[src/rtl/alu_pkg.sv]
// Shared types and constants for the ALU issue controller and its register file.
package alu_pkg;

  localparam int unsigned NRegs = 8;
  localparam int unsigned DataW = 8;

  typedef enum logic [2:0] {
    StIdle  = 3'd0,
    StIssue = 3'd1,
    StRead  = 3'd2,
    StExec  = 3'd3,
    StWb    = 3'd4
  } state_e;

  localparam logic [4:0] OpNop   = 5'd0;
  localparam logic [4:0] OpAdd   = 5'd1;
  localparam logic [4:0] OpSub   = 5'd2;
  localparam logic [4:0] OpLleft = 5'd15;
  localparam logic [4:0] OpUadd  = 5'd17;
  localparam logic [4:0] OpUsub  = 5'd18;

  localparam int unsigned ImmBit = 6;

  // Operand byte layout: [7:5] src1, [4:2] src2, [1:0] dest
  localparam int unsigned Wr1Lsb = 5;
  localparam int unsigned Wr2Lsb = 2;
  localparam int unsigned DrLsb  = 0;

endpackage

[src/rtl/regfile_8x8.sv]
// 8x8 register file: two operand read ports, one debug read port and one write
// port shared between configuration preload and ALU writeback.
module regfile_8x8
  import alu_pkg::*;
(
  input  logic             clk,
  input  logic             rst_n,
  input  logic             cfg_we,
  input  logic [2:0]       cfg_addr,
  input  logic [DataW-1:0] cfg_data,
  input  logic             wb_we,
  input  logic [2:0]       wb_addr,
  input  logic [DataW-1:0] wb_data,
  input  logic [2:0]       raddr1,
  input  logic [2:0]       raddr2,
  input  logic [2:0]       dbg_sel,
  output logic [DataW-1:0] rdata1,
  output logic [DataW-1:0] rdata2,
  output logic [DataW-1:0] dbg_data
);

  logic [DataW-1:0] regs_q [NRegs];
  logic             we;
  logic [2:0]       waddr;
  logic [DataW-1:0] wdata;

  // Preload and writeback are never active together (IDLE vs WB).
  always_comb begin
    we    = wb_we | cfg_we;
    waddr = wb_we ? wb_addr : cfg_addr;
    wdata = wb_we ? wb_data : cfg_data;
  end

  always_ff @(posedge clk or negedge rst_n) begin
    if (!rst_n) begin
      for (int i = 0; i < NRegs; i++) regs_q[i] <= '0;
    end else if (we) begin
      regs_q[waddr] <= wdata;
    end
  end

  assign rdata1   = regs_q[raddr1];
  assign rdata2   = regs_q[raddr2];
  assign dbg_data = regs_q[dbg_sel];

endmodule

[src/rtl/alu_issue_ctrl.sv]
// Issue/writeback sequencer in front of the combinational ALU selector.
// Optional macro ALU_ISSUE_IMMEDIATE_EN: alu_instruct[6] selects the operand byte as data2.
module alu_issue_ctrl
  import alu_pkg::*;
#(
  parameter int unsigned ALU_WAIT = 1
) (
  input  logic       clk,
  input  logic       rst_n,
  input  logic       instr_valid,
  output logic       instr_ready,
  input  logic [7:0] instruct,
  input  logic [7:0] address,
  output logic [7:0] alu_instruct,
  output logic [7:0] alu_address,
  input  logic [2:0] alu_wr1,
  input  logic [2:0] alu_wr2,
  input  logic [1:0] alu_dr,
  output logic [7:0] alu_data1,
  output logic [7:0] alu_data2,
  input  logic [7:0] alu_ans,
  output logic       done,
  output logic       zero_flag,
  output logic       neg_flag,
  input  logic       cfg_we,
  input  logic [2:0] cfg_addr,
  input  logic [7:0] cfg_data,
  input  logic [2:0] dbg_sel,
  output logic [7:0] dbg_data
);

  localparam logic [3:0] WaitInit = 4'(ALU_WAIT - 1);

  state_e     state_q, state_d;
  logic [3:0] cnt_q;
  logic [7:0] instr_q, addr_q, data1_q, data2_q;
  logic       done_q, zero_q, neg_q;
  logic       accept, cfg_wr, wb_we, load_ops;
  logic [7:0] rd1, rd2, op2;

  always_ff @(posedge clk or negedge rst_n) begin
    if (!rst_n) state_q <= StIdle;
    else        state_q <= state_d;
  end

  always_comb begin
    state_d = state_q;
    unique case (state_q)
      StIdle:  if (instr_valid) state_d = StIssue;
      StIssue: state_d = StRead;
      StRead:  state_d = StExec;
      StExec:  if (cnt_q == 4'd0) state_d = StWb;
      StWb:    state_d = StIdle;
      default: state_d = StIdle;
    endcase
  end

  always_comb begin
    instr_ready = (state_q == StIdle);
    accept      = instr_valid & instr_ready;
    cfg_wr      = cfg_we & instr_ready;
    load_ops    = (state_q == StRead);
    // Opcode 0 is a NOP: no register or flag update.
    wb_we       = (state_q == StWb) & (instr_q[4:0] != OpNop);
  end

`ifdef ALU_ISSUE_IMMEDIATE_EN
  assign op2 = instr_q[ImmBit] ? addr_q : rd2;
`else
  assign op2 = rd2;
`endif

  always_ff @(posedge clk or negedge rst_n) begin
    if (!rst_n) begin
      instr_q <= '0;
      addr_q  <= '0;
      data1_q <= '0;
      data2_q <= '0;
      cnt_q   <= '0;
      done_q  <= 1'b0;
      zero_q  <= 1'b0;
      neg_q   <= 1'b0;
    end else begin
      done_q <= (state_q == StWb);
      if (accept) begin
        instr_q <= instruct;
        addr_q  <= address;
      end
      if (load_ops) begin
        data1_q <= rd1;
        data2_q <= op2;
        cnt_q   <= WaitInit;
      end else if (state_q == StExec && cnt_q != 4'd0) begin
        cnt_q <= cnt_q - 4'd1;
      end
      if (wb_we) begin
        zero_q <= (alu_ans == 8'd0);
        neg_q  <= alu_ans[7];
      end
    end
  end

  regfile_8x8 u_regfile (
    .clk      (clk),
    .rst_n    (rst_n),
    .cfg_we   (cfg_wr),
    .cfg_addr (cfg_addr),
    .cfg_data (cfg_data),
    .wb_we    (wb_we),
    .wb_addr  ({1'b0, alu_dr}),
    .wb_data  (alu_ans),
    .raddr1   (alu_wr1),
    .raddr2   (alu_wr2),
    .dbg_sel  (dbg_sel),
    .rdata1   (rd1),
    .rdata2   (rd2),
    .dbg_data (dbg_data)
  );

  assign alu_instruct = instr_q;
  assign alu_address  = addr_q;
  assign alu_data1    = data1_q;
  assign alu_data2    = data2_q;
  assign done         = done_q;
  assign zero_flag    = zero_q;
  assign neg_flag     = neg_q;

endmodule

[config.mk]
export PLATFORM = ihp-sg13g2
export DESIGN_NAME = alu_issue_ctrl
export DESIGN_NICKNAME = d
export VERILOG_FILES = /design/src/rtl/alu_pkg.sv /design/src/rtl/regfile_8x8.sv /design/src/rtl/alu_issue_ctrl.sv
export SDC_FILE = /design/constraint.sdc
export NUM_CORES = 1
export LEC_CHECK = 0
export BUFFER_PORTS_ARGS = -buffer_cell sg13g2_buf_4
export CAP_MARGIN = 25
export CORE_ASPECT_RATIO = 1.2
export CORE_MARGIN = 25
export CORE_UTILIZATION = 52
export DETAILED_ROUTE_END_ITERATION = 8
export PLACE_DENSITY = 0.78
export SLEW_MARGIN = 10
export SYNTH_ARGS = -nofsm -noshare
export SYNTH_HDL_FRONTEND = slang
export SYNTH_SLANG_ARGS = --single-unit
export TNS_END_PERCENT = 20
[constraint.sdc]
create_clock -name clk -period 1.2 [get_ports clk]
set_clock_uncertainty 0.2 [all_clocks]
set_input_delay 0.06 -clock clk [delete_from_list [all_inputs] [get_ports clk]]
set_output_delay 0.06 -clock clk [all_outputs]
set_load 0.1 [all_outputs]
# Word level (Yosys, flattened, before mapping)
# Index checks and enable logic that the tools add are counted.
[classes]
add_sub_neg = 1
multipliers = 0
div = 0
n_lt_le_gt_ge = 5
eq_ne = 6
n_shift = 0
n_mux = 19
bitwise = 8
reduce_logical = 9
[op_table]
columns = ["op", "n"]
rows = [
  ["$bmux W8 S3", 3],
  ["$bwmux W64", 1],
  ["$mux W8", 8],
  ["$demux W8 S3", 1],
  ["$ge A4 B4 Y1 const B", 4],
  ["$not A3 Y4", 4],
  ["$pmux W3 S4", 1],
  ["$mux W3", 3],
  ["$logic_not A8 Y1", 1],
  ["$mux W4", 2],
  ["$eq A3 B2 Y1 const B", 2],
  ["$reduce_bool A5 Y1", 1],
  ["$logic_not A4 Y1", 1],
  ["$lt A4 B1 Y1 const B", 1],
  ["$ne A2 B2 Y1 const B", 2],
  ["$reduce_bool A4 Y1", 1],
  ["$sub A4 B1 Y4 const B", 1],
  ["$and A1 B1 Y1", 3],
  ["$eq A3 B1 Y1 const B", 1],
  ["$eq A3 B3 Y1 const B", 1],
  ["$logic_not A3 Y1", 1],
  ["$logic_and A1 B1 Y1", 2],
  ["$reduce_and A2 Y1", 1],
  ["$reduce_bool A2 Y1", 1],
  ["$or A1 B1 Y1", 1],
]
[word_totals]
reg_bits = 106
latch_bits = 0
ramBits = 0
romBits = 0
out_inout_bits = 44
wordCells = 65
n_memories = 0

# Longest topological paths before layout
# Gate-level depths: netlist (run 1).
[depth]
ltp_word = 9
ltp_mapped = 7

# Hierarchy
# Synthesis (run 1) repeated with hierarchy kept, for this count alone.
[unflattened]
hier_cells = 384
hier_area_um2 = 10389.1
[modules_own_cells]
columns = ["module", "n_inst", "cells_per_inst", "area_each_um2"]
rows = [
  ["regfile_8x8", 1, 268, 7303.0],
  ["alu_issue_ctrl", 1, 116, 3086.2],
]

# Worst setup path after synthesis (run 1)
# OpenSTA, ideal clock, no wires.
[synth_path]
kind = "register -> register"
startpoint = "reg state_q[0]"
endpoint = "reg instr_q[3] (netlist: alu_instruct[3])"
arrival_time_ns = 1.516
required_time_ns = 0.873
setup_slack_ns = -0.643
stages_incl_launch_ff = 7
period_less_slack_ns = 1.843
path_cell_list = "dfrbpq_1 or2_1 nor2_1 nand2_1 buf_2 buf_4 mux2_2"
[synth_via]
elab_chain_cells = 2
[synth_lines]
columns = ["element", "line", "source"]
rows = [
  ["from (decl)", "alu_issue_ctrl.sv:34", "state_e state_q, state_d;"],
  ["from (signal assigned)", "alu_issue_ctrl.sv:42", "if (!rst_n) state_q <= StIdle;"],
  ["from (signal assigned)", "alu_issue_ctrl.sv:43", "else state_q <= state_d;"],
  ["$logic_not A3 Y1", "alu_issue_ctrl.sv:59", "instr_ready = (state_q == StIdle);"],
  ["net instr_ready", "alu_issue_ctrl.sv:11", "output logic instr_ready,"],
  ["$and A1 B1 Y1", "alu_issue_ctrl.sv:60", "accept = instr_valid & instr_ready;"],
  ["to (signal assigned)", "alu_issue_ctrl.sv:86", "instr_q <= instruct;"],
  ["to (decl)", "alu_issue_ctrl.sv:36", "logic [7:0] instr_q, addr_q, data1_q, data2_q;"],
]
# The timed path passes the listed nets, and every way through them passes these cells.
# A chain may end at the register's enable or synchronous reset.

# Worst setup path after layout (run 1)
[layout_path]
startpoint = "reg state_q[0]"
endpoint = "reg u_regfile.regs_q[32] in the netlist's numbering"
[layout_via]
elab_chain_cells = 9
elab_cells_between_ends = 14
classes_between = "order compare: 2; eq/ne: 1; mux: 5; bitwise: 4; reduce/logical: 2"
[layout_lines]
columns = ["element", "line", "source"]
rows = [
  ["$eq A3 B3 Y1", "alu_issue_ctrl.sv:64", "wb_we = (state_q == StWb) & (instr_q[4:0] != OpNop);"],
  ["$and A1 B1 Y1", "alu_issue_ctrl.sv:64", ""],
  ["$mux W3", "regfile_8x8.sv:30", "waddr = wb_we ? wb_addr : cfg_addr;"],
  ["$not A3 Y4 (not written as such)", "regfile_8x8.sv:38", "regs_q[waddr] <= wdata;"],
  ["$ge A4 B4 Y1 (not written as such) / $lt A4 B1 Y1 (equally long branches)", "regfile_8x8.sv:38", ""],
  ["$logic_and A1 B1 Y1 (not written as such)", "regfile_8x8.sv:38", ""],
  ["$mux W8 (not written as such)", "regfile_8x8.sv:38", ""],
  ["$demux W8 S3", "regfile_8x8.sv:38", ""],
  ["$bwmux W64", "regfile_8x8.sv:38", ""],
  ["to (signal, indexed assignment)", "regfile_8x8.sv:38", ""],
  ["to (decl)", "regfile_8x8.sv:22", "logic [DataW-1:0] regs_q [NRegs];"],
]
# Parallel ways exist; a longest one is shown, timed or not.

==> results.md, run 1 <==
- Counting every net in the synthesized netlist gives 583.
- The maximum number of buffers from clock root to sink is 2.
- The H-tree was split into 4 levels.
- Once the floorplan was initialized, standard cells occupied 52.9% of the core.
- The path with the worst hold slack has its endpoint at alu_data2[1].
- The global router's overall resource usage is 9.42%.
- In this run the worst hold path is classified as input port to flop.
- Setup slack on the critical path of the routed design comes to -0.108 ns.
- The checks that failed: fanout limit, setup timing.
- By startpoint and endpoint, the worst setup path is classified as flop to flop.
- The total of endpoints with negative setup slack in the final report is 74.
- The number of nets still failing antenna checks after routing is 0.
- The number of antenna violations at the first check in global routing is 0.
- The count of final max-slew check failures came to 0.
- Data on the critical path is required at its endpoint by 1.17 ns.
- Traced cell by cell, the critical path runs through nor2_1 -> buf_2 -> buf_1 -> nand4_1 -> buf_2 -> nor2_1 -> a221oi_1.
- Across the VDD grid, the largest voltage drop is 18500 uV.
- The clock-pin transition on the worst setup and hold timing paths is 0.03 ns.
- The number of diodes added for antenna fixing is 0.
- The clock buffer count from CTS is 17.
- For this design the static power due to leakage is 0.491 uW.
- The DRC violation count after routing is 0.
- The number of library cell types mapped by synthesis is 27.
- The worst hold path passes through 5 cells.
- The inserted tap cell count is 0.
- Using the TritonRoute via totals, the vias-per-cell ratio works out to 6.81.
- In this run the power spent charging and discharging nets is 6170 uW.
- The number of instances in the synthesized netlist is 533.
- The clock tree from TritonCTS is built.
- The first-pass iteration count of the detailed router is 4.
- In this run the core area contains 41 standard-cell rows.
- The maximum single-stage delay on the critical path is 0.19 ns.
- The routed design could run at a clock period as short as 1.31 ns.
- The run finished, with violations left.
- The average instance in the mapped netlist occupies 19.9 sq um.
- For the worst-skew pair, the clock arrives at the later sink with an insertion delay of 0.30 ns.
- Net switching is 33.9% of the power.
- The DRC violation total after the first TritonRoute iteration is 352.
- The total wirelength of the detailed-routed design is 26000 um.
- The total number of yosys warnings is 1.
- The synthesized cell area is 10600 sq um.
- The die is 207 um tall.
- Entering global routing, the biggest net connects 17 pins.
- The nature of the critical path startpoint is a flop.
- Setup repair after global routing could not meet its margin everywhere.
- Registers are responsible for 43.5% of the overall power.
- After global routing the overflow that remains totals 0.
- The register area share after synthesis is 48.9%.
- The number of cells on the worst reg-to-reg path is 7.
- The total clock sinks is 106.
- The internal power consumption is 12000 uW.
- The count of endpoints failing hold in the final timing report is 0.
- The count of cells in the finished layout, fillers not included, comes to 781.
- Once detailed placement completed, the half-perimeter wirelength came to 18500 um.
- The die is 181 um wide.
- The count of buffers from port buffering is 93.
- The critical path's slowest cell is dfrbpq_2.
- The routed length per placed instance is 33.3 um.
- The worst slew margin relative to its limit is 87.1%.
- The total die area is 37300 sq um.
- Per report_power, the combinational group accounts for 39.2% of the total.
- Cells with a size suffix above 1 make up 32.5% of the layout.
- Summing over every cut layer, the via total after detailed routing is 5317.
- The cell sitting at the root of the clock tree is a buf_8.
- The capturing point of the worst reg2reg path is u_regfile.regs_q[32].
- Of all nets on the critical path, the largest fanout is 8.
- The most instantiated flip-flop cell in the synthesis netlist is dfrbpq_1.
- The number of global-route vias before repair was 5337.
- The worst setup path is captured at a flop.
- Across the run, the number of max-cap violations was 0.
- Counting the fill cells in the layout gives 768.
- The area added between synthesis and finish is 38.3%.
- Counting flops and latches in the post-synthesis netlist gives 106.
- Before CTS, the worst setup slack after placement is -0.0914 ns.
- The number of max-fanout violations in the final report is 1.
- The worst register-to-register path begins at state_q[0].
- The data arrival time of the worst path is 1.28 ns.
- The first global-routing pass estimated 39700 um of wire.
- The register-to-register path setup slack is -0.11 ns.
- Of the available clock period, the critical path in the final layout requires 109%.
- For the pin with the worst max-slew slack, the measured transition is 0.322 ns.
- The area of the core is 20100 sq um.
- The library cell used most frequently in the layout, excluding fill and tap cells, is buf_4.
- For this design the top-level I/O count stands at 94.
- The power density of the placed cells is 1240 nW/um^2.
- The count of nets after finishing is 818.
- The achievable frequency is 764 MHz.
- Counting tap cells, the placed design contains a total of 674 instances.
- The top cell types in the final layout, fill and taps aside, are buf_4, buf_1, dfrbpq_2, o21ai_1, inv_1.
- The origin of the worst min-delay path is alu_wr2[2].
- The congestion estimate from routability-driven global placement came to 0.550.
- The clock power share is 17.3%.
[worst max path at each step]
stage                    start                    to  slack (ns)  depth (start not counted)
3_5_place_dp   alu_instruct[0]  u_regfile.regs_q[32]       -0.09                          4
2_1_floorplan       state_q[2]       alu_instruct[3]       -0.24                          6
4_1_cts             state_q[0]  u_regfile.regs_q[24]       -0.06                          6
6_report            state_q[0]  u_regfile.regs_q[32]       -0.11                          7
5_1_grt             state_q[0]  u_regfile.regs_q[24]       -0.15                          6
3_3_place_gp        state_q[1]  u_regfile.regs_q[20]       -0.05                          6
[timing repair]
item / 4_1_cts / 5_1_grt
gates resized for setup: 76 / 10
setup buffers: 30 / 2
hold buffers: 43 / 0
pin swaps: 37 / 24
endpoints found under the setup margin: 76 / 90
hold endpoints to repair: 127 / 0
[worst max-delay path, delay by kind of cell (launching register included)]
kind,cells,cell delay (ns)
buffers and inverters,3,0.42
and+or+nand+nor,3,0.31
DFF,1,0.19
AOI/OAI and AO/OA,1,0.05
[synth_stat cells, types with 8 or more instances]
cell type,count,area share [%]
buf_2,27,2.3
mux4_1,48,17
inv_1,46,2.4
nand2_1,51,3.5
nor2b_1,21,1.8
mux2_1,26,4.4
buf_1,17,1.2
o21ai_1,57,4.9
nor2_1,36,2.5
and2_1,8,0.68
nand4_1,8,0.82
a221oi_1,32,4.4
a21oi_1,19,1.6
dfrbpq_1,106,49
[stage by stage]
step                      hold slack (ns)  TNS (ns)  cell area [sq um]  total power, uW  util, %
after floorplan                   -0.0430    -13.31              10700            12200        -
after global placement             0.0400     -1.73              12600            14000     62.8
after detailed placement           0.0498     -3.35              12600            14300     62.8
after CTS                          0.0282     -1.48              14700            18100     73.0
after global routing               0.0318     -7.53              14700            18900     73.2
final                              0.0403     -3.59              14700            18200     73.2
[sequential cells by signal (all words and copies together) (netlist names)]
name              count
alu_instruct          8
u_regfile.regs_q     64
alu_data2             8
state_q               3
cnt_q                 4
neg_flag              1
alu_data1             8
zero_flag             1
alu_address           8
done                  1
[per-layer routing]
| metal | vias up | global-route usage [%] | wire (um) |
|---|---|---|---|
| Metal1 | 2551 | - | - |
| Metal2 | 2521 | 24.8 | 13300 |
| Metal3 | 245 | 13.8 | 11100 |
| Metal4 | 0 | 0.448 | 1560 |
| Metal5 | - | 0 | 0 |
[final cells by class]
type | instances | area, sq um | share of cell area, %
sequential | 106 | 5310 | 36.1
multi-input combinational | 332 | 4830 | 32.8
timing repair buffer | 265 | 3460 | 23.6
clock buffer | 26 | 815 | 5.54
inverter | 46 | 250 | 1.70
clock inverter | 6 | 32.7 | 0.222
[power groups by stage]
stage	logic, uW	clock network (uW)	registers, uW
floorplan	2920	0	9300
finish	7120	3150	7910
CTS	7060	3180	7850
detailed placement	6410	0	7840
global placement	6260	0	7720
global route	7510	3330	8040
[logic make-up after synthesis]
logic type,count (synthesis),share of synthesized area [%]
AO/OA/AOI/OAI,113,11.4
multiplexers,75,21.8
XOR/XNOR,2,0.273
AND/OR/NAND/NOR,142,11.1
buffers and inverters,95,6.51
flip-flops,106,48.9
Power figures use the tool's default switching activity.
==> run 2, diff against run 1 <==
REMOVE_ABC_BUFFERS = 1   (was unset)
==> run 2 against run 1 <==
Effect of this change:
- the flow still finishes with violations (fanout limit, setup timing)
- final cell count fell by 3.2%
- critical path type unchanged
- core utilization fell by 0.70 points
- largest cell class unchanged
- count of clock-buffer cells in the layout down 9
- critical path depth decreased by 1
- largest power group unchanged
- via count fell by 1.2%
- first-iteration DRC count rose by 27%
==> results.md, run 2 (same netlist as run 1, synthesis figures left out) <==
- The run finished, with violations left.
- The final reports fail on fanout limit, setup timing.
- The worst setup path is launched from a flop.
- The number of diodes added for antenna fixing is 0 (unchanged).
- The total die area is 37300 sq um (unchanged).
- The count of nets after finishing was 802 (-2.0%).
- Among the stages of the critical path, the cell type that occurs most often is buf_4.
- The number of antenna violations at the first check in global routing came to 0 (unchanged).
- The final setup slack of the worst path is -0.137 ns (-0.0287 ns).
- The clock-pin transition on the worst setup and hold timing paths is 0.03 ns (about the same).
- The number of inserted filler cells in the final layout came to 753 (-2.0%).
- The peak ir drop on the vdd network is 12500 uV (-32%).
- Leaving out fill and tap cells, the most frequent cells in the layout are buf_4, dfrbpq_1, o21ai_1, inv_1, nand2_1.
- The worst slew margin relative to its limit came to 89.0% (+1.8 points).
- The achievable frequency was 748 MHz (-2.1%).
- The number of violations of the max-capacitance limit is 0 (unchanged).
- The time the final worst path needs with I/O delays and setup came to 1.34 ns (+0.0287 ns).
- The die boundary height is 207 um (unchanged).
- The Metal4 wire length was 1660 um (+6.8%).
- The type of the worst setup path is flop to flop.
- The category of the worst setup path capture point is a flop.
- The routed length per placed instance is 34.6 um (+4.0%).
- The register-to-register path setup slack is -0.14 ns (-0.03 ns).
- The clock power share is 17.0% (-0.3 points).
- The wire length the detailed router placed on Metal2 was 14100 um (+5.7%).
- The number of flip-flops in the largest register is 64 (unchanged).
- The inserted tap cell count was 0 (unchanged).
- The number of global-route vias before repair is 5191 (-2.7%).
- The overflow left after global routing is 0 (unchanged).
- The sum of net half-perimeters after detailed placement is 19000 um (+2.7%).
- The number of nets still failing antenna checks after routing came to 0 (unchanged).
- The post-route non-filler standard cell count was 756 (-3.2%).
- The critical path required time came to 1.15 ns (-0.02 ns).
- The number of cells after detailed placement is 673 (-0.15%).
- The largest fanout of any net on the critical path is 8 (unchanged).
- The data arrival time of the worst path is 1.29 ns (about the same).
- The total of endpoints with negative setup slack in the final report is 75 (+1.4%).
- The reported net switching power is 6040 uW (-2.0%).
- The critical path's slowest cell is dfrbpq_2.
- TritonCTS built the clock tree.
- The proportion of power drawn by combinational gates came to 39.1% (about the same).
- The register with the most flip-flops in the final layout is u_regfile.regs_q.
- The signal on the critical path passes through nand2b_2 -> buf_4 -> nor4_2 -> a22oi_1 -> buf_4 -> a221oi_1.
- The width of the die is 181 um (unchanged).
- The library cell used most frequently in the layout, excluding fill and tap cells, is buf_4.
- The wire length of the first global-routing pass is 39000 um (-1.6%).
- The count of endpoints failing hold in the final timing report is 0 (unchanged).
- The number of max-fanout violations in the final report is 1 (unchanged).
- The worst setup slack after placement is -0.187 ns (-0.0951 ns).
- Setup repair after global routing could not meet its margin everywhere.
- The worst hold slack across all endpoints is 0.00425 ns (-0.0361 ns).
- The total wirelength of the detailed-routed design came to 26200 um (+0.65%).
- The count of buffers from port buffering came to 93 (unchanged).
- The initial core utilization is 52.9% (unchanged).
- The measured slew at the worst slew-check pin is 0.276 ns (-0.0462 ns).
- The final RePlAce weighted congestion is 0.577 (+4.9%).
- The area of the core is 20100 sq um (unchanged).
- The part of the total power dissipated in sequential elements is 43.9% (+0.4 points).
- The via count normalized by instance count is 6.95 (+2.0%).
- Clock tree synthesis selected as its root buffer the cell buf_8.
- The first-pass iteration count of the detailed router is 5 (+1).
- The worst min-delay path class is input port to flop.
- The total clock sinks is 106 (unchanged).
- The CTS H-tree depth came to 4 (unchanged).
- The DRC violation count after routing is 0 (unchanged).
- The global router's overall resource usage is 9.31% (-0.10 points).
- The maximum number of buffers from clock root to sink is 2 (unchanged).
- The proportion of layout cells with a drive suffix above 1 is 31.3% (-1.2 points).
- The power density of the placed cells is 1230 nW/um^2 (-0.40%).
- The switching part of the total power is 33.7% (-0.23 points).
- The leakage power summed over all cells is 0.503 uW (+2.3%).
- The detailed-routed wire length on Metal3 was 10400 um (-6.2%).
- The internal power consumption is 11900 uW (-1.0%).
- The insertion delay of the later-clocked pin in the worst-skew pair came to 0.30 ns (about the same).
- The post-route fraction of the period consumed by the critical path is 111% (+2.4 points).
- The area added between synthesis and finish is 37.0%.
- The clock buffer count from CTS is 17 (unchanged).
- The largest net degree at the start of global routing was 17 (unchanged).
- The cell row count is 41 (unchanged).
- The number of I/O pins is 94 (unchanged).
- The maximum single-stage delay on the critical path came to 0.19 ns (about the same).
- The DRC violation total after the first TritonRoute iteration came to 447 (+27%).
- The count of final max-slew check failures came to 0 (unchanged).
- The vias after detailed routing is 5251 (-1.2%).
-- run 2: changes by cell type in the layout (fill, tap and decap cells not counted), sizes merged --
cell,previous run,this run
buf,248,224
dlygate4sd3,43,42
-- run 2: worst paths after layout --
| check | cells after the start | startpoint | endpoint |
|---|---|---|---|
| max in group asynchronous | 4 | rst_n | alu_data1[2] |
| min in group asynchronous | 2 | rst_n | cnt_q[2] |
| worst min register to register | 2 | alu_data1[6] | alu_data1[6] |
| worst max-delay path | 6 | state_q[0] | u_regfile.regs_q[43] |
| worst max register to register | 6 | state_q[0] | u_regfile.regs_q[43] |
| worst min-delay path | 5 | cfg_addr[0] | u_regfile.regs_q[62] |
-- run 2: metrics by stage --
stage | total power, uW | util (%) | TNS, ns | area [sq um]
global route | 18600 | 72.5 | -7.39 | 14600
finish | 17900 | 72.5 | -3.06 | 14600
CTS | 17700 | 71.6 | -3.31 | 14400
floorplan | 11900 | - | -42.70 | 10200
detailed placement | 14200 | 62.8 | -5.17 | 12600
global placement | 14000 | 62.8 | -2.95 | 12600
-- run 2: cell type report --
type	count	area [sq um]	area share, %
Sequential cell	106	5280	36.2
Multi-Input combinational cell	332	4830	33.2
Timing Repair Buffer	249	3420	23.5
Clock buffer	17	749	5.15
Inverter	46	250	1.72
Clock inverter	6	32.7	0.224
-- run 2: per-layer routing --
metal	GRT usage [%]	share of wire (%)	vias to the layer above
Metal5	0	0	-
Metal4	0.315	6.4	0
Metal3	13.2	40	259
Metal2	25.2	54	2472
Metal1	-	-	2520
-- run 2: timing repair --
item / in CTS / in global routing
endpoints found under the hold margin: 117 / 0
setup buffers: 15 / 3
resized for setup: 38 / 40
hold buffers: 42 / 0
pin swaps: 30 / 35
endpoints found under the setup margin: 92 / 107
-- run 2: power by group through the flow --
| stage | registers (uW) | clock network, uW | logic, uW |
|---|---|---|---|
| finish | 7870 | 3050 | 7020 |
| CTS | 7770 | 3070 | 6820 |
| global placement | 7630 | 0 | 6340 |
| detailed placement | 7730 | 0 | 6470 |
| floorplan | 9290 | 0 | 2650 |
| global route | 7990 | 3200 | 7390 |
-- run 2: critical path: cells and delay by family, from the launching register on --
family	cells	cell delay, ns
AND/OR/NAND/NOR	2	0.30
AO/OA/AOI/OAI	2	0.26
flip-flops	1	0.19
buffers and inverters	2	0.23
==> run 3, diff against run 2 <==
PLACE_DENSITY = 0.85   (was 0.78)
==> run 3 against run 2 <==
Effect of this change:
- the run still ends with fanout limit, setup timing unresolved
- maximum frequency shrank 2.5%
- first-iteration DRC count grew 15%
- wire length grew 6.2%
- final cell count grew 0.53%
==> results.md, run 3 (same netlist as run 1, synthesis figures left out) <==
- The vias after detailed routing is 5497 (+4.7%).
- The number of violations of the max-capacitance limit came to 0 (unchanged).
- The final RePlAce weighted congestion is 0.598 (+3.7%).
- The number of I/O pins was 94 (unchanged).
- The final reports fail on fanout limit, setup timing.
- The number of cells after detailed placement is 673 (unchanged).
- The placed standard-cell area is 12700 sq um (+0.45%).
- The clock tree from TritonCTS is built.
- The count of final max-slew check failures is 0 (unchanged).
- The total die area is 37300 sq um (unchanged).
- The number of inserted filler cells in the final layout was 720 (-4.4%).
- The clock power share is 16.7% (-0.3 points).
- The measured slew at the worst slew-check pin is 0.260 ns (-0.0163 ns).
- The number of nets still failing antenna checks after routing came to 0 (unchanged).
- The power density of the placed cells is 1230 nW/um^2 (about the same).
- The area added between synthesis and finish is 38.7%.
- The root buffer cell is buf_8.
- The maximum number of buffers from clock root to sink is 2 (unchanged).
- The clock-pin transition on the worst setup and hold timing paths was 0.03 ns (about the same).
- The largest net degree at the start of global routing was 17 (unchanged).
- The routed length per placed instance is 36.5 um (+5.6%).
- Walking the worst path, the cells encountered are nand2b_2 -> buf_1 -> nor4_2 -> a22oi_1 -> buf_4 -> a221oi_1.
- STA classifies the critical path endpoint as a flop.
- The via count normalized by instance count was 7.23 (+4.1%).
- The overflow left after global routing is 0 (unchanged).
- The worst path buffer plus inverter count is 2 (unchanged).
- The switching part of the total power was 33.9% (+0.24 points).
- The number of flip-flops in the largest register is 64 (unchanged).
- The final setup slack of the worst path is -0.172 ns (-0.0347 ns).
- The final standard cell area without fillers was 14700 sq um (+1.3%).
- The number of global-route vias before repair is 5250 (+1.1%).
- The number of diodes added for antenna fixing is 0 (unchanged).
- The path class of the tightest hold or removal check is input port to flop.
- The maximum single-stage delay on the critical path is 0.19 ns (about the same).
- The critical path's slowest cell is dfrbpq_2.
- Among cell families on the critical path, the largest total delay comes from simple AND/OR/NAND/NOR gates.
- The critical path required time is 1.15 ns (about the same).
- The count of endpoints failing hold in the final timing report was 0 (unchanged).
- The post-route fraction of the period consumed by the critical path was 114% (+2.9 points).
- The data arrival time of the worst path is 1.32 ns (+0.03 ns).
- The inserted tap cell count is 0 (unchanged).
- The flow ran to the end, but the final reports show violations.
- The type of the worst setup path is flop to flop.
- The insertion delay of the later-clocked pin in the worst-skew pair is 0.30 ns (about the same).
- The global router's overall resource usage is 9.84% (+0.53 points).
- The time the final worst path needs with I/O delays and setup is 1.37 ns (+0.0347 ns).
- The most common cell after layout, fill and taps aside is buf_4.
- The wire length of the first global-routing pass was 41300 um (+5.8%).
- The count of buffers from port buffering is 93 (unchanged).
- The core utilization of the finished layout is 73.4% (+0.92 points).
- The worst hold slack across all endpoints is 0.0375 ns (+0.0332 ns).
- The leakage power summed over all cells was 0.501 uW (-0.25%).
- The DRC violation count after routing is 0 (unchanged).
- The die boundary height is 207 um (unchanged).
- The nature of the critical path startpoint is a flop.
- The internal power consumption is 12000 uW (+0.99%).
- The reported net switching power is 6170 uW (+2.1%).
- The total wirelength of the detailed-routed design came to 27800 um (+6.2%).
- The number of antenna violations at the first check in global routing was 0 (unchanged).
- The DRC violation total after the first TritonRoute iteration is 516 (+15%).
- The peak ir drop on the vdd network is 10900 uV (-13%).
- Ranked by flip-flop count, first place goes to u_regfile.regs_q.
- The part of the total power dissipated in sequential elements is 43.5% (-0.4 points).
- Leaving out fill and tap cells, the most frequent cells in the layout are buf_4, dfrbpq_1, o21ai_1, inv_1.
- The largest fanout of any net on the critical path came to 8 (unchanged).
- The initial core utilization came to 52.9% (unchanged).
- The total of endpoints with negative setup slack in the final report came to 75 (unchanged).
- The area of the core was 20100 sq um (unchanged).
- The worst slew margin relative to its limit is 89.6% (+0.65 points).
- The number of max-fanout violations in the final report came to 1 (unchanged).
- The clock buffer count from CTS is 17 (unchanged).
- The achievable frequency is 729 MHz (-2.5%).
- The count of nets after finishing is 806 (+0.50%).
- The proportion of power drawn by combinational gates is 39.8% (+0.7 points).
- The CTS H-tree depth is 4 (unchanged).
- The cell row count is 41 (unchanged).
- The first-pass iteration count of the detailed router is 4 (-1).
- The width of the die is 181 um (unchanged).
- Setup repair after global routing could not meet its margin everywhere.
- The post-route non-filler standard cell count was 760 (+0.53%).
- The total clock sinks is 106 (unchanged).
- The sum of net half-perimeters after detailed placement came to 19400 um (+1.8%).
- The proportion of layout cells with a drive suffix above 1 is 32.1% (+0.76 points).
[run 3: cell count changes in the layout (fill, tap and decap cells not counted), moves of 2 or more]
cell	delta
buf_8	+10
buf_4	-8
buf_2	+2
nand2_1	-2
nand2_2	+2
[run 3: per-layer routing]
| metal | up-vias | GRT usage (%) | wire [um] |
|---|---|---|---|
| Metal5 | - | 0 | 53 |
| Metal4 | 10 | 0.485 | 2470 |
| Metal3 | 367 | 13.5 | 11000 |
| Metal2 | 2591 | 27.1 | 14200 |
| Metal1 | 2529 | - | - |
[run 3: path summary, 6_finish.rpt]
path                              start              endpoint  slack, ns  depth (start not counted)
min                          alu_wr1[2]          alu_data1[3]       0.04                          4
min reg2reg                alu_data1[0]          alu_data1[0]       0.09                          2
max in group asynchronous         rst_n          alu_data1[2]       0.18                          4
max reg2reg                  state_q[0]  u_regfile.regs_q[40]      -0.17                          6
min in group asynchronous         rst_n  u_regfile.regs_q[39]       0.17                          2
max                          state_q[0]  u_regfile.regs_q[40]      -0.17                          6
[run 3: repair_timing]
action | 4_1_cts | 5_1_grt
endpoints found under the setup margin | 92 | 110
setup buffers | 13 | 11
gates resized for setup | 57 | 41
pin swaps | 31 | 38
endpoints found under the hold margin | 112 | 0
hold buffers | 42 | 0
[run 3: final cells by class]
class,count,area [sq um],share of cell area (%)
Sequential cell,106,5280,35.8
Timing Repair Buffer,253,3600,24.4
Clock inverter,6,32.7,0.222
Multi-Input combinational cell,332,4840,32.8
Inverter,46,250,1.70
Clock buffer,17,749,5.08
[run 3: metrics by stage]
stage | setup TNS (ns) | worst slack, ns | total power [uW]
global placement | -2.89 | -0.169 | 14000
global route | -11.45 | -0.296 | 18800
CTS | -2.83 | -0.0897 | 17800
finish | -6.45 | -0.172 | 18200
floorplan | -42.70 | -1.05 | 11900
detailed placement | -5.72 | -0.245 | 14300
[run 3: power groups by stage]
stage,Clock (uW),Sequential (uW),Combinational [uW]
finish,3030,7910,7230
detailed placement,0,7760,6500
global route,3200,8030,7580
global placement,0,7640,6330
CTS,3060,7840,6920
floorplan,0,9290,2650
[run 3: worst reg2reg max path, stage delays in order, from the launching register on]
cell and delay (ns):
dfrbpq_2 0.19, nand2b_2 0.16, buf_1 0.11, nor4_2 0.15
a22oi_1 0.14, buf_4 0.14, a221oi_1 0.14
